**src/rtl/led_frame_if.sv**
```systemverilog
// led_frame_if
// Groups the frame-write handshake, playback controls and display outputs of
// led_frame_scheduler.
//   master : frame source / sequencer controller (drives writes and controls)
//   slave  : led_frame_scheduler
// Signals:
//   wr_valid/wr_ready/wr_data/wr_hold : frame write handshake (36-bit image, 8-bit hold in ticks)
//   start/stop/clear/loop_en          : playback controls
//   busy/frame_idx/done/img           : playback status and registered image
// DEPTH must match the scheduler's DEPTH so frame_idx has the right width.
interface led_frame_if #(
    parameter int DEPTH = 4
);
    localparam int IW = (DEPTH > 1) ? $clog2(DEPTH) : 1;

    logic          wr_valid;
    logic          wr_ready;
    logic [35:0]   wr_data;
    logic [7:0]    wr_hold;
    logic          start;
    logic          stop;
    logic          clear;
    logic          loop_en;
    logic          busy;
    logic [IW-1:0] frame_idx;
    logic          done;
    logic [35:0]   img;

    modport master (
        output wr_valid, wr_data, wr_hold, start, stop, clear, loop_en,
        input  wr_ready, busy, frame_idx, done, img
    );

    modport slave (
        input  wr_valid, wr_data, wr_hold, start, stop, clear, loop_en,
        output wr_ready, busy, frame_idx, done, img
    );
endinterface

```
**src/rtl/led_frame_scheduler.sv**
```systemverilog
// led_frame_scheduler
// Stores up to DEPTH frames (36-bit 6x6 image + 8-bit hold time in ticks) and
// plays them back in order on the img output, each for its hold time.
// Ports:
//   clk   : system clock
//   rst_n : asynchronous active-low reset
//   bus   : led_frame_if slave (write handshake, start/stop/clear/loop_en,
//           busy/frame_idx/done/img)
//
// state | meaning
// IDLE  | frames may be written or cleared; img holds last shown frame
// PLAY  | frames shown in sequence, store is read-only
module led_frame_scheduler #(
    parameter int CLK_HZ  = 12_000_000,
    parameter int TICK_HZ = 1000,
    parameter int DEPTH   = 4
) (
    input logic        clk,
    input logic        rst_n,
    led_frame_if.slave bus
);
    localparam int DIV = (CLK_HZ / TICK_HZ < 1) ? 1 : CLK_HZ / TICK_HZ;
    localparam int PW  = (DIV > 1) ? $clog2(DIV) : 1;
    localparam int IW  = $clog2(DEPTH);
    localparam int CW  = $clog2(DEPTH + 1);
    localparam logic [PW-1:0] PRESC_LAST = PW'(DIV - 1);
    localparam logic [CW-1:0] COUNT_FULL = CW'(DEPTH);

    typedef enum logic {IDLE, PLAY} state_t;

    state_t        state_q, state_d;
    logic [CW-1:0] count_q, count_d;
    logic [35:0]   img_q, img_d;
    logic [IW-1:0] idx_q, idx_d;
    logic [7:0]    hold_q, hold_d;
    logic [PW-1:0] presc_q, presc_d;
    logic          done_q, done_d;

    logic [35:0]   mem_data [DEPTH];
    logic [7:0]    mem_hold [DEPTH];

    logic          wr_ready;
    logic          wr_fire;
    logic          tick;
    logic          is_last;
    logic [IW-1:0] next_idx;

    // A stored hold of 0 would never expire; it is shown for one tick instead.
    function automatic logic [7:0] hold_of(input logic [7:0] h);
        return (h == 8'd0) ? 8'd1 : h;
    endfunction

    assign wr_ready = (state_q == IDLE) && (count_q < COUNT_FULL);
    // clear discards a same-cycle write, including the store update.
    assign wr_fire  = bus.wr_valid && wr_ready && !bus.clear;
    assign tick     = (presc_q == PRESC_LAST);
    assign is_last  = (CW'(idx_q) == count_q - CW'(1));
    assign next_idx = is_last ? '0 : idx_q + IW'(1);

    // Store has no reset: after reset count=0 makes old entries unreachable.
    always_ff @(posedge clk) begin
        if (wr_fire) begin
            mem_data[count_q[IW-1:0]] <= bus.wr_data;
            mem_hold[count_q[IW-1:0]] <= bus.wr_hold;
        end
    end

    always_comb begin
        state_d = state_q;
        count_d = count_q;
        img_d   = img_q;
        idx_d   = idx_q;
        hold_d  = hold_q;
        presc_d = presc_q;
        done_d  = 1'b0;
        case (state_q)
            IDLE: begin
                if (bus.clear) begin
                    count_d = '0;
                    img_d   = '0;
                end else begin
                    if (wr_fire) begin
                        count_d = count_q + CW'(1);
                    end
                    if (bus.start && !bus.stop && (count_q != '0)) begin
                        state_d = PLAY;
                        idx_d   = '0;
                        img_d   = mem_data[0];
                        hold_d  = hold_of(mem_hold[0]);
                        presc_d = '0;
                    end
                end
            end
            PLAY: begin
                if (bus.stop) begin
                    state_d = IDLE;
                end else if (tick) begin
                    presc_d = '0;
                    if (hold_q == 8'd1) begin
                        if (is_last && !bus.loop_en) begin
                            done_d  = 1'b1;
                            state_d = IDLE;
                        end else begin
                            // next_idx already wraps to 0 after the last frame
                            idx_d  = next_idx;
                            img_d  = mem_data[next_idx];
                            hold_d = hold_of(mem_hold[next_idx]);
                        end
                    end else begin
                        hold_d = hold_q - 8'd1;
                    end
                end else begin
                    presc_d = presc_q + PW'(1);
                end
            end
            default: state_d = IDLE;
        endcase
    end

    always_ff @(posedge clk or negedge rst_n) begin
        if (!rst_n) begin
            state_q <= IDLE;
            count_q <= '0;
            img_q   <= '0;
            idx_q   <= '0;
            hold_q  <= '0;
            presc_q <= '0;
            done_q  <= 1'b0;
        end else begin
            state_q <= state_d;
            count_q <= count_d;
            img_q   <= img_d;
            idx_q   <= idx_d;
            hold_q  <= hold_d;
            presc_q <= presc_d;
            done_q  <= done_d;
        end
    end

    assign bus.wr_ready  = wr_ready;
    assign bus.busy      = (state_q == PLAY);
    assign bus.frame_idx = idx_q;
    assign bus.done      = done_q;
    assign bus.img       = img_q;
endmodule

```
**src/flat_wrapper.sv**
```systemverilog
// flat-port wrapper written by rule: the top's interface ports become plain ports
module led_frame_scheduler_flat 
#(
    parameter int CLK_HZ  = 12_000_000,
    parameter int TICK_HZ = 1000,
    parameter int DEPTH   = 4
)
  (clk, rst_n, bus_wr_valid, bus_wr_data, bus_wr_hold, bus_start, bus_stop, bus_clear, bus_loop_en, bus_wr_ready, bus_busy, bus_frame_idx, bus_done, bus_img);
  led_frame_if #(.DEPTH(DEPTH)) bus_i ();
  input logic clk;
  input logic rst_n;
  input wire logic [$bits(bus_i.wr_valid)-1:0] bus_wr_valid;
  input wire logic [$bits(bus_i.wr_data)-1:0] bus_wr_data;
  input wire logic [$bits(bus_i.wr_hold)-1:0] bus_wr_hold;
  input wire logic [$bits(bus_i.start)-1:0] bus_start;
  input wire logic [$bits(bus_i.stop)-1:0] bus_stop;
  input wire logic [$bits(bus_i.clear)-1:0] bus_clear;
  input wire logic [$bits(bus_i.loop_en)-1:0] bus_loop_en;
  output wire logic [$bits(bus_i.wr_ready)-1:0] bus_wr_ready;
  output wire logic [$bits(bus_i.busy)-1:0] bus_busy;
  output wire logic [$bits(bus_i.frame_idx)-1:0] bus_frame_idx;
  output wire logic [$bits(bus_i.done)-1:0] bus_done;
  output wire logic [$bits(bus_i.img)-1:0] bus_img;
  assign bus_i.wr_valid = bus_wr_valid;
  assign bus_i.wr_data = bus_wr_data;
  assign bus_i.wr_hold = bus_wr_hold;
  assign bus_i.start = bus_start;
  assign bus_i.stop = bus_stop;
  assign bus_i.clear = bus_clear;
  assign bus_i.loop_en = bus_loop_en;
  assign bus_wr_ready = bus_i.wr_ready;
  assign bus_busy = bus_i.busy;
  assign bus_frame_idx = bus_i.frame_idx;
  assign bus_done = bus_i.done;
  assign bus_img = bus_i.img;
  led_frame_scheduler #(.CLK_HZ(CLK_HZ), .TICK_HZ(TICK_HZ), .DEPTH(DEPTH)) u_core (.clk(clk), .rst_n(rst_n), .bus(bus_i));
endmodule
```
**config.mk**
```make
export PLATFORM = asap7
export DESIGN_NAME = led_frame_scheduler_flat
export DESIGN_NICKNAME = d
export VERILOG_FILES = /design/src/rtl/led_frame_if.sv /design/src/rtl/led_frame_scheduler.sv /design/src/flat_wrapper.sv
export SDC_FILE = /design/constraint.sdc
export NUM_CORES = 1
export LEC_CHECK = 0
export ABC_AREA = 1
export BUFFER_PORTS_ARGS = -buffer_cell BUFx2_ASAP7_75t_R
export CAP_MARGIN = 20
export CELL_PAD_IN_SITES_DETAIL_PLACEMENT = 0
export CELL_PAD_IN_SITES_GLOBAL_PLACEMENT = 1
export CORE_MARGIN = 3
export CORE_UTILIZATION = 44
export CORNER = TC
export CTS_CLUSTER_DIAMETER = 5
export DETAILED_ROUTE_END_ITERATION = 8
export MAX_ROUTING_LAYER = M5
export PLACE_DENSITY = 0.87
export SETUP_SLACK_MARGIN = 20.0
export SLEW_MARGIN = 15
export SYNTH_ARGS = -nofsm -noshare
export SYNTH_HDL_FRONTEND = slang
export SYNTH_SLANG_ARGS = --single-unit
```
**constraint.sdc**
```tcl
# times in ps, capacitances in fF
create_clock -name clk -period 350 [get_ports clk]
set_clock_uncertainty 10 [all_clocks]
set_input_delay 70 -clock clk [delete_from_list [all_inputs] [get_ports clk]]
set_output_delay 70 -clock clk [all_outputs]
set_load 1 [all_outputs]
```
# Yosys cells after proc, flatten, opt, wreduce, memory -nomap -nowiden
# Memory sizes are Yosys's and may differ from the RTL's.
# Cells that the tools add are included.
# word_totals
output_inout_bits	41
n_memories	2
ramBits	176
word_cells	90
reg_bits	65
# classes
magnitude_cmp	1
n_eq_ne	11
n_bitwise	1
muxes	45
add_sub_neg	5
reduce_logical	18
# memory_table
memory	words	word_bits	read_ports	rd_ports_with_merged_regs	write_ports	line_no	text
u_core.mem_data	4	36	2	0	1	led_frame_scheduler.sv:39	logic [35:0] mem_data [DEPTH];
u_core.mem_hold	4	8	2	0	1	led_frame_scheduler.sv:40	logic [7:0] mem_hold [DEPTH];
# ops
op	n
36-bit 2-to-1 mux	6
36-bit case mux with 2 select lines	1
8-bit 2-to-1 mux	8
14-bit 2-to-1 mux	4
14-bit case mux with 2 select lines	1
8-bit zero test	2
8-bit case mux with 2 select lines	1
14-bit by 1-bit adder with 14-bit output (second input constant)	1
14-bit == test (second input constant)	1
2-bit 2-to-1 mux	7
1-bit 2-to-1 mux	13
2-bit inequality test (second input constant)	6
5-bit AND reduction	2
8-bit by 1-bit == test with 1-bit output (second input constant)	1
8-bit by 1-bit subtractor with 8-bit output (second input constant)	1
1-bit logical AND	6
3-bit 2-to-1 mux	2
3-bit inequality test (second input constant)	2
6-bit AND reduction	1
2-bit case mux with 2 select lines	1
3-bit by 1-bit adder with 3-bit output (second input constant)	1
2-bit by 3-bit == test with 1-bit output	1
1-bit zero test	3
3-bit < comparator (second input constant)	1
other kinds (8)	8

# Longest topological paths before layout
# Gate-level depths: netlist (run 1).
# An unclocked memory read counts as a cell.
# depth
depth_word	11
mapped_depth	14

# Worst setup path before layout (run 1)
# No wires, ideal clock.
# synth_path
kind	reg-to-reg
startpoint	reg u_core.count_q[1]
endpoint	reg u_core.hold_q[4]
period_less_slack_ps	364.9
setup_time_ps	27.1
stages_incl_launch_ff	12
arrival_time_ps	327.8
path_slack_ps	-14.9
required_time_ps	312.9
path_cell_list	DFFASRHQNx1 NAND2x2 NOR2x1 OR3x1 NOR2x1 NOR2x2 INVx4 NAND2x2 NOR2x2 INVx4 AO21x1 OAI22x1
# synth_via
elab_chain_len	11
# synth_lines
item	line_no	text
start: declaration	led_frame_scheduler.sv:32	logic [CW-1:0] count_q, count_d;
start signal: assignment	led_frame_scheduler.sv:131	count_q <= count_d;
3-bit by 1-bit subtractor with 3-bit output	led_frame_scheduler.sv:57	assign is_last = (CW'(idx_q) == count_q - CW'(1));
2-bit by 3-bit == test with 1-bit output	led_frame_scheduler.sv:57	
2-bit 2-to-1 mux	led_frame_scheduler.sv:58	assign next_idx = is_last ? '0 : idx_q + IW'(1);
memory 4 x 8 bit	n/a	
8-bit zero test	led_frame_scheduler.sv:50	return (h == 8'd0) ? 8'd1 : h;
8-bit 2-to-1 mux	led_frame_scheduler.sv:50	
8-bit 2-to-1 mux	led_frame_scheduler.sv:100	if (is_last && !bus.loop_en) begin
8-bit 2-to-1 mux	led_frame_scheduler.sv:99	if (hold_q == 8'd1) begin
8-bit 2-to-1 mux	led_frame_scheduler.sv:97	end else if (tick) begin
8-bit 2-to-1 mux	led_frame_scheduler.sv:95	if (bus.stop) begin
8-bit case mux with 2 select lines	led_frame_scheduler.sv:76	case (state_q)
end signal: assignment	led_frame_scheduler.sv:134	hold_q <= hold_d;
end: declaration	led_frame_scheduler.sv:35	logic [7:0] hold_q, hold_d;
# Several ways; a longest one is shown, not always the timed one. The select of a mux whose other input is x is not followed.
# A chain may end at the register's enable or synchronous reset.

# Final worst setup path (run 1)
# layout_path
startpoint	reg u_core.count_q[0]
endpoint	reg u_core.img_q[8], in the netlist u_core.bus.img[8]
# layout_via
elab_chain_len	9
# layout_lines
item	line_no	text
3-bit by 1-bit subtractor with 3-bit output	led_frame_scheduler.sv:57	
2-bit by 3-bit == test with 1-bit output	led_frame_scheduler.sv:57	
2-bit 2-to-1 mux	led_frame_scheduler.sv:58	
memory 4 x 36 bit	n/a	
36-bit 2-to-1 mux	led_frame_scheduler.sv:100	
36-bit 2-to-1 mux	led_frame_scheduler.sv:99	
36-bit 2-to-1 mux	led_frame_scheduler.sv:97	
36-bit 2-to-1 mux	led_frame_scheduler.sv:95	
36-bit case mux with 2 select lines	led_frame_scheduler.sv:76	
end signal: assignment	led_frame_scheduler.sv:132	img_q <= img_d;
end: declaration	led_frame_scheduler.sv:33	logic [35:0] img_q, img_d;
# Several ways; a longest one is shown, not always the timed one. The select of a mux whose other input is x is not followed.

==> impl_metrics.py, run 1 <==
metrics = {
    "synth": {
        "ys.flop_type": "DFFHQNx1",
        "ys_types": 34,
        "seq_area_frac_synth_pct": 45.3,
        "avgSynthCellArea_um2": 0.132,
        "async_reset_ff_share_pct": 27.0,
        "synth-seq-cells": 241,
        "synth_warnings": 1,
        "syn-cell-area_um2": 168,
        "syn_inst": 1268,
    },
    "cells_and_area": {
        "mostFrequentLayoutCell": "AO21x1",
        "finalNonFillerCells": 1688,
        "fin_nets": 1568,
        "drive_gt1_share_pct": 32.1,
        "multi_input_area_um2": 81.2,
        "fill_cells": 1932,
        "diodes": 0,
        "layout_common_cells": "AO21x1, DFFHQNx1, BUFx2",
        "utilization_pct": 54.1,
        "register_area_um2": 76.0,
        "synthToLayoutAreaGrowth_pct": 20.4,
    },
    "timing": {
        "tightest_slew_ps": 185,
        "rsz0062_at_grt": "true",
        "worst_slack_ps": -26.3,
        "holdWs_ps": 4.69,
        "setup_viol": 41,
        "finalCritPeriodShare_pct": 108,
        "hold_violations": 0,
        "fmax_mhz": 2660,
        "fin_setup_tns_ps": -636,
        "slew_viol_final": 0,
        "fin_crit_ps": 376,
        "slew_headroom_pct": 42.1,
    },
    "clock_tree": {
        "cts_buffers": 37,
        "clockRootBuffer": "BUFx4",
        "cts_buffer_depth": 3,
        "clock_sinks": 241,
        "clk_latency_ps": 94,
        "path_clk_slew_ps": 14,
        "cts_tree": "built",
        "htree_levels": 2,
    },
    "drt": {
        "avgViaCountPerCell": 7.03,
        "wl_mm": 3.74,
        "num_vias": 11900,
        "wl_per_cell_um": 2.22,
        "ant_nets": 0,
        "drc": 0,
        "drt_iter0_drc": 281,
        "dr.pass1.iters": 4,
    },
    "grt": {
        "overflow": 0,
        "grt.total_usage_pct": 8.33,
        "grt_pass1_vias": 10500,
        "grt_pass1_wl_mm": 5.53,
        "grt_max_degree": 57,
    },
    "worst_setup_path": {
        "path_class": "reg2reg",
        "cp.arrival_ps": 440,
        "worst-path-max-fanout": 38,
        "reg2reg_slack_ps": -26,
        "r2r-start": "u_core.count_q[0]",
        "critPathSlowestCell": "DFFASRHQNx1",
        "critPathBufInv": 2,
        "cp_cell_sequence": "BUFx6f -> XOR2x1 -> XOR2x2 -> AOI21x1 -> BUFx10 -> AO21x1 -> AO21x1 -> AO21x1 -> OAI21x1 -> AO21x2",
        "rr_worst_depth": 10,
        "path_common_cell": "AO21x1",
        "crit_path_end_kind": "flop",
        "crit_path_start_kind": "flop",
        "crit_family": "compound AO/OA/AOI/OAI gates",
        "cp.required_ps": 414,
        "reg2reg_to": "u_core.bus.img[8]",
        "max_stage_delay_ps": 59,
    },
    "floorplanning": {
        "start_util_pct": 45.0,
        "core_area_um2": 373,
        "dieArea_um2": 651,
        "die_w_um": 25.5,
        "die_h_um": 25.5,
        "fp-row-count": 71,
        "pin_count": 92,
    },
    "placed_design": {
        "dpl_worst_slack_ps": -15.1,
        "gp_congestion": 0.601,
        "dp_hpwl_mm": 2.32,
        "placedCellCount": 1542,
        "portBuffers": 91,
    },
    "pwr": {
        "powerDensity_mw_per_mm2": 19200,
        "ir_worst_vdd_v": 0.00640,
        "p_leak_nw": 178,
    },
    "outcome": {
        "outcome": "complete, but fails checks",
        "violations": "setup timing",
    },
    "min_path": {
        "hold_path_class": "in2async",
    },
    "job": {
        "drv_cap": 0,
    },
}
-- power by group --
part | total [mW] | internal, mW | switching, mW
Sequential | 1.48 | 1.26 | 0.222
Clock | 0.906 | 0.582 | 0.324
Combinational | 1.48 | 0.825 | 0.657
Total | 3.87 | 2.67 | 1.20
-- layout make-up --
type	instances	share of cell area [%]
Tap cell	142	2.05
Clock buffer	63	5.20
Timing Repair Buffer	228	11.1
Tie cell	65	1.41
Sequential cell	241	37.7
Multi-Input combinational cell	849	40.3
Clock inverter	5	0.217
Inverter	95	2.15
-- synthesized netlist by cell type, types with 2 or more instances --
| cell | n | area (um^2) |
|---|---|---|
| DFFASRHQNx1 | 65 | 24.6 |
| BUFx2 | 69 | 5.03 |
| INVx1 | 93 | 4.07 |
| AO21x2 | 31 | 3.16 |
| DFFHQNx1 | 176 | 51.3 |
| AOI21x1 | 16 | 1.87 |
| NAND2x2 | 3 | 0.437 |
| BUFx3 | 7 | 0.612 |
| OA211x2 | 2 | 0.233 |
| NAND2x1 | 146 | 12.8 |
| XOR2x2 | 7 | 1.12 |
| AND2x2 | 11 | 0.962 |
| AO32x1 | 2 | 0.233 |
| NAND3x1 | 3 | 0.481 |
| OR3x1 | 6 | 0.525 |
| AO21x1 | 265 | 23.2 |
| NOR2x2 | 3 | 0.437 |
| AND3x1 | 14 | 1.22 |
| AO22x1 | 2 | 0.262 |
| OA21x2 | 130 | 13.3 |
| AND4x1 | 3 | 0.306 |
| NOR2x1 | 136 | 11.9 |
| OAI21x1 | 55 | 6.42 |
| OR4x1 | 2 | 0.204 |
| BUFx6f | 6 | 0.875 |
| INVx4 | 2 | 0.175 |
| AND5x1 | 2 | 0.233 |
| OAI22x1 | 5 | 0.729 |
-- through the flow --
stage / power, mW / area, um^2
floorplan: 2.67 / 171
CTS: 3.81 / 197
global placement: 2.88 / 182
finish: 3.87 / 202
detailed placement: 2.90 / 182
global route: 4.00 / 202
-- worst reg2reg max path, stage delays in order (launching register included) --
cell and delay, ps:
DFFASRHQNx1 59, BUFx6f 26, XOR2x1 29, XOR2x2 39, AOI21x1 25, BUFx10 40
AO21x1 49, AO21x1 24, AO21x1 24, OAI21x1 9, AO21x2 24
-- timing repair --
item                                   4_1_cts  5_1_grt
setup buffers                                4       15
endpoints found under the hold margin      174        1
cloned                                       2       10
resized for setup                           17       47
hold buffers                                46        1
pin swaps                                   16       26
setup endpoints to repair                   49       83
-- worst max path at each step --
| stage | startpoint | endpoint | slack (ps) | cells past startpoint |
|---|---|---|---|---|
| final | u_core.count_q[0] | u_core.bus.img[8] | -26 | 10 |
| after global routing | u_core.count_q[0] | u_core.bus.img[34] | -28 | 11 |
| after CTS | u_core.count_q[0] | u_core.hold_q[0] | -11 | 13 |
| after detailed placement | u_core.count_q[0] | u_core.hold_q[0] | -15 | 13 |
| after global placement | u_core.count_q[0] | u_core.hold_q[0] | -9 | 13 |
| after floorplan | u_core.count_q[1] | u_core.hold_q[4] | -15 | 11 |
-- kinds of logic after synthesis --
| logic type | count (synthesis) | synth area share (%) |
|---|---|---|
| AND/OR/NAND/NOR | 330 | 17.7 |
| buffers and inverters | 177 | 6.42 |
| AO/OA/AOI/OAI | 510 | 29.6 |
| XOR/XNOR | 9 | 0.879 |
| other | 1 | 0.0261 |
| flip-flops | 241 | 45.3 |
-- routing by layer --
| layer | vias up | routed length, um | track usage [%] |
|---|---|---|---|
| M7 | - | 0 | - |
| M6 | 0 | 0 | - |
| M1 | 4648 | - | - |
| M2 | 6535 | 1500 | 15.1 |
| M3 | 595 | 1770 | 12.6 |
| M4 | 95 | 373 | 1.93 |
| M5 | 0 | 106 | 1.41 |
-- flip-flops by register name (all words and copies together), names as in the netlist, 2 cells and up --
name                  flops
u_core.bus.frame_idx      2
u_core.bus.img           36
u_core.count_q            3
u_core.hold_q             8
u_core.mem_data         144
u_core.mem_hold          32
u_core.presc_q           14
Power figures use the tool's default switching activity.
==> run 2: changes to the inputs <==
--- a/config.mk
+++ b/config.mk
@@ -17,7 +17,6 @@
 export DETAILED_ROUTE_END_ITERATION = 8
 export MAX_ROUTING_LAYER = M5
 export PLACE_DENSITY = 0.87
-export SETUP_SLACK_MARGIN = 20.0
 export SLEW_MARGIN = 15
 export SYNTH_ARGS = -nofsm -noshare
 export SYNTH_HDL_FRONTEND = slang
==> run 2 against run 1 <==
Compared with the run above: the flow still finishes with violations (setup timing); sequential power hardly changed; via count is 2.5% lower; cell count is 1.4% lower; power is 2.9% lower.
==> impl_metrics.py, run 2 (same netlist as run 1, synthesis figures left out) <==
metrics = {
    "outcome": {
        "outcome": "complete, but fails checks",
        "violations": "setup timing",
    },
    "drt": {
        "wl_mm": 3.57,
        "wl_per_cell_um": 2.14,
        "avgViaCountPerCell": 6.96,
        "num_vias": 11600,
        "drc": 0,
        "ant_nets": 0,
        "drt_iter0_drc": 235,
        "dr.pass1.iters": 4,
    },
    "floorplanning": {
        "die_h_um": 25.5,
        "core_area_um2": 373,
        "pin_count": 92,
        "dieArea_um2": 651,
        "die_w_um": 25.5,
        "start_util_pct": 45.0,
        "fp-row-count": 71,
    },
    "worst_setup_path": {
        "rr_worst_depth": 10,
        "path_class": "reg2reg",
        "reg2reg_to": "u_core.bus.img[11]",
        "cp.arrival_ps": 430,
        "crit_path_end_kind": "flop",
        "crit_path_start_kind": "flop",
        "cp.required_ps": 412,
        "worst-path-max-fanout": 32,
        "reg2reg_slack_ps": -18,
        "r2r-start": "u_core.count_q[0]",
    },
    "grt": {
        "grt_pass1_wl_mm": 5.60,
        "grt.total_usage_pct": 8.39,
        "grt_pass1_vias": 10700,
        "grt_max_degree": 53,
        "overflow": 0,
    },
    "clock_tree": {
        "clock_sinks": 241,
        "clockRootBuffer": "BUFx4",
        "cts_buffer_depth": 3,
        "htree_levels": 2,
        "cts_buffers": 34,
        "clk_latency_ps": 93,
        "path_clk_slew_ps": 14,
        "cts_tree": "built",
    },
    "timing": {
        "fin_crit_ps": 368,
        "worst_slack_ps": -18.4,
        "rsz0062_at_grt": "true",
        "setup_viol": 40,
        "slew_headroom_pct": 50.8,
        "finalCritPeriodShare_pct": 105,
        "slew_viol_final": 0,
        "fin_setup_tns_ps": -483,
        "tightest_slew_ps": 158,
        "fmax_mhz": 2710,
        "hold_violations": 0,
    },
    "cells_and_area": {
        "largest_reg_flops": 144,
        "fill_cells": 1859,
        "synthToLayoutAreaGrowth_pct": 17.4,
        "diodes": 0,
        "utilization_pct": 52.8,
        "mostFrequentLayoutCell": "AO21x1",
        "layout_common_cells": "AO21x1, DFFHQNx1, BUFx2",
        "drive_gt1_share_pct": 30.7,
        "fin_nets": 1547,
    },
    "min_path": {
        "hold_depth": 3,
        "min_from": "bus_stop",
        "worstHoldEndpoint": "u_core.presc_q[10]",
        "hold_path_class": "in2reg",
    },
    "pwr": {
        "powerDensity_mw_per_mm2": 19100,
        "p_leak_nw": 167,
        "ir_worst_vdd_v": 0.00564,
    },
    "placed_design": {
        "portBuffers": 91,
        "dp_hpwl_mm": 2.39,
        "gp_congestion": 0.602,
    },
    "job": {
        "drv_cap": 0,
    },
}
[run 2: changes by cell type in the layout (fill, tap and decap cells not counted), sizes merged]
cell  delta
BUF     -24
[run 2: critical path: stages (launching register included)]
cell and delay, ps:
DFFASRHQNx1 61, BUFx3 24, XOR2x1 27, XOR2x2 42, OAI21x1 26, BUFx10 40, AO21x1 29, AO21x1 22
AO21x1 24, OAI21x1 10, AO21x2 24
[run 2: metal layers]
layer  vias up  wire length, um  GRT usage (%)
M1        4603                -              -
M2        6258             1430           15.4
M3         617             1650           12.7
M4          97              367           1.70
M5           0              113           1.39
M6           0                0              -
M7           -                0              -
[run 2: final cells by class]
class | instances | area [um^2] | share of cell area [%]
Multi-Input combinational cell | 849 | 81.0 | 41.2
Sequential cell | 241 | 76.0 | 38.6
Timing Repair Buffer | 210 | 18.6 | 9.45
Clock buffer | 57 | 9.55 | 4.85
Inverter | 95 | 4.26 | 2.16
Tap cell | 142 | 4.14 | 2.10
Tie cell | 65 | 2.84 | 1.44
Clock inverter | 5 | 0.437 | 0.222
[run 2: how the worst max path moves through the flow]
stage,depth (start not counted),from,endpoint,slack [ps]
3_5_place_dp,14,u_core.count_q[0],u_core.hold_q[0],-10
6_report,10,u_core.count_q[0],u_core.bus.img[11],-18
2_1_floorplan,11,u_core.count_q[1],u_core.hold_q[4],-15
5_1_grt,14,u_core.count_q[0],u_core.hold_q[0],-28
4_1_cts,10,u_core.count_q[0],u_core.bus.img[22],-12
3_3_place_gp,14,u_core.count_q[0],u_core.hold_q[0],-7
[run 2: timing repair]
| item | 4_1_cts | 5_1_grt |
|---|---|---|
| endpoints found under the hold margin | 184 | 0 |
| resized for setup | 5 | 4 |
| pin swaps | 18 | 22 |
| hold buffers | 47 | 0 |
| setup buffers | 2 | 3 |
| setup endpoints to repair | 37 | 45 |
| cloned | 0 | 1 |
[run 2: power breakdown]
part | total (mW) | internal (mW) | switching, mW
registers | 1.48 | 1.26 | 0.227
logic | 1.43 | 0.791 | 0.636
clock network | 0.845 | 0.532 | 0.314
total | 3.76 | 2.58 | 1.18
[run 2: per-stage QoR]
step	setup slack, ps	hold WS (ps)	power, mW	std cells	cell area, um^2
after floorplan	-14.6	38.8	2.67	1332	171
after global placement	-6.83	47.6	2.90	1549	182
after detailed placement	-9.94	48.2	2.91	1549	182
after CTS	-12.0	0.279	3.77	1660	196
after global routing	-27.8	1.14	3.88	1664	197
final	-18.4	3.54	3.76	1664	197
==> run 3: changes to the inputs <==
==> constraint.sdc (replaced) <==
# times in ps, capacitances in fF
create_clock -name clk -period 350 [get_ports clk]
set_clock_uncertainty 10 [all_clocks]
set_input_delay 70 -clock clk [delete_from_list [all_inputs] [get_ports clk]]
set_output_delay 70 -clock clk [all_outputs]
set_load 2 [all_outputs]
==> run 3 against run 2 <==
Compared with the run above: the run still ends with setup timing unresolved; sequential share of layout area hardly changed; cell count unchanged; register-to-register slack gained 2 ps; clock-buffer cell count unchanged; global-route usage about the same; critical path depth did not move; setup slack gained 2.2 ps; die area is the same; sequential power about the same; non-clock buffer count is the same.
==> impl_metrics.py, run 3 (same netlist as run 1, synthesis figures left out) <==
metrics = {
    "cells_and_area": {
        "fin_area_um2": 197,
        "mostFrequentLayoutCell": "AO21x1",
        "diodes": 0,
        "drive_gt1_share_pct": 30.7,
        "finalNonFillerCells": 1664,
        "largest_reg_flops": 144,
        "synthToLayoutAreaGrowth_pct": 17.4,
        "fin_nets": 1547,
        "fill_cells": 1860,
        "layout_common_cells": "AO21x1, DFFHQNx1, BUFx2",
        "utilization_pct": 52.8,
    },
    "worst_setup_path": {
        "cp_cell_sequence": "BUFx3 -> XOR2x1 -> XOR2x2 -> OAI21x1 -> BUFx10 -> AO21x1 -> AO21x1 -> AO21x1 -> OAI21x1 -> AO21x2",
        "max_stage_delay_ps": 61,
        "critPathSlowestCell": "DFFASRHQNx1",
        "crit_path_end_kind": "flop",
        "path_common_cell": "AO21x1",
        "cp.required_ps": 412,
        "worst-path-max-fanout": 32,
        "path_class": "reg2reg",
        "cp.arrival_ps": 428,
        "crit_path_start_kind": "flop",
    },
    "timing": {
        "hold_violations": 0,
        "slew_headroom_pct": 50.6,
        "fin_setup_tns_ps": -429,
        "finalCritPeriodShare_pct": 105,
        "slew_viol_final": 0,
        "holdWs_ps": 3.45,
        "fin_crit_ps": 366,
        "tightest_slew_ps": 158,
        "fmax_mhz": 2730,
        "worst_slack_ps": -16.3,
        "rsz0062_at_grt": "true",
        "setup_viol": 38,
    },
    "grt": {
        "grt.total_usage_pct": 8.39,
        "grt_pass1_vias": 10700,
        "grt_max_degree": 53,
        "overflow": 0,
        "grt_pass1_wl_mm": 5.60,
    },
    "clock_tree": {
        "clockRootBuffer": "BUFx4",
        "clock_sinks": 241,
        "cts_buffers": 34,
        "cts_buffer_depth": 3,
        "htree_levels": 2,
        "clk_latency_ps": 93,
        "cts_tree": "built",
        "path_clk_slew_ps": 14,
    },
    "drt": {
        "ant_nets": 0,
        "dr.pass1.iters": 4,
        "drc": 0,
        "avgViaCountPerCell": 6.97,
        "drt_iter0_drc": 229,
        "wl_per_cell_um": 2.14,
        "wl_mm": 3.57,
        "num_vias": 11600,
    },
    "placed_design": {
        "dpl_worst_slack_ps": -9.94,
        "placedCellCount": 1549,
        "gp_congestion": 0.602,
        "dp_hpwl_mm": 2.39,
        "placed_area_um2": 182,
        "portBuffers": 91,
    },
    "floorplanning": {
        "start_util_pct": 45.0,
        "fp-row-count": 71,
        "core_area_um2": 373,
        "die_w_um": 25.5,
        "pin_count": 92,
        "die_h_um": 25.5,
        "dieArea_um2": 651,
    },
    "pwr": {
        "powerDensity_mw_per_mm2": 19200,
        "ir_worst_vdd_v": 0.00565,
        "power_mw": 3.77,
        "p_leak_nw": 167,
    },
    "outcome": {
        "outcome": "complete, but fails checks",
        "violations": "setup timing",
    },
    "job": {
        "drv_cap": 0,
    },
    "min_path": {
        "hold_path_class": "in2reg",
    },
}
## run 3: cell count changes in the layout (fill, tap and decap cells not counted)
cell and change:
INVx1 -1, INVx2 +1
## run 3: worst max-delay path, delay by kind of cell (launching register included)
kind / cells / cell delay [ps]
AOI/OAI and AO/OA: 6 / 132
buffers and inverters: 2 / 63
DFF: 1 / 61
xor gates and xnor gates: 2 / 69
## run 3: power by group
group | internal, mW | switching, mW | leakage [nW]
sequential | 1.26 | 0.227 | 50.0
combinational | 0.791 | 0.651 | 104
clock | 0.532 | 0.314 | 13.6
## run 3: metal layers
| layer | vias up | routed length [um] | GRT usage (%) |
|---|---|---|---|
| M6 | 0 | 0 | - |
| M4 | 100 | 379 | 1.70 |
| M7 | - | 0 | - |
| M5 | 0 | 113 | 1.39 |
| M1 | 4604 | - | - |
| M2 | 6257 | 1420 | 15.5 |
| M3 | 633 | 1650 | 12.7 |
## run 3: layout make-up
class,count,area [um^2],area share (%)
Multi-Input combinational cell,849,81.0,41.2
Sequential cell,241,76.0,38.6
Timing Repair Buffer,210,18.6,9.45
Clock buffer,57,9.55,4.85
Inverter,95,4.27,2.17
Tap cell,142,4.14,2.10
Tie cell,65,2.84,1.44
Clock inverter,5,0.437,0.222
## run 3: worst paths after layout
path	slack, ps	cells after the start	from	end
setup / recovery	-16	10	u_core.count_q[0]	u_core.bus.img[11]
hold / removal	3	3	bus_stop	u_core.presc_q[10]
setup reg to reg	-16	10	u_core.count_q[0]	u_core.bus.img[11]
hold reg to reg	48	1	u_core.presc_q[13]	u_core.presc_q[13]
max in group asynchronous	232	4	rst_n	u_core.bus.img[11]
min in group asynchronous	14	3	rst_n	u_core.hold_q[4]
## run 3: repair_timing
item / 4_1_cts / 5_1_grt
hold endpoints to repair: 184 / 0
hold buffers: 47 / 0
setup buffers: 2 / 3
pin swaps: 18 / 22
cloned: 0 / 1
gates resized for setup: 6 / 4
setup endpoints to repair: 37 / 45
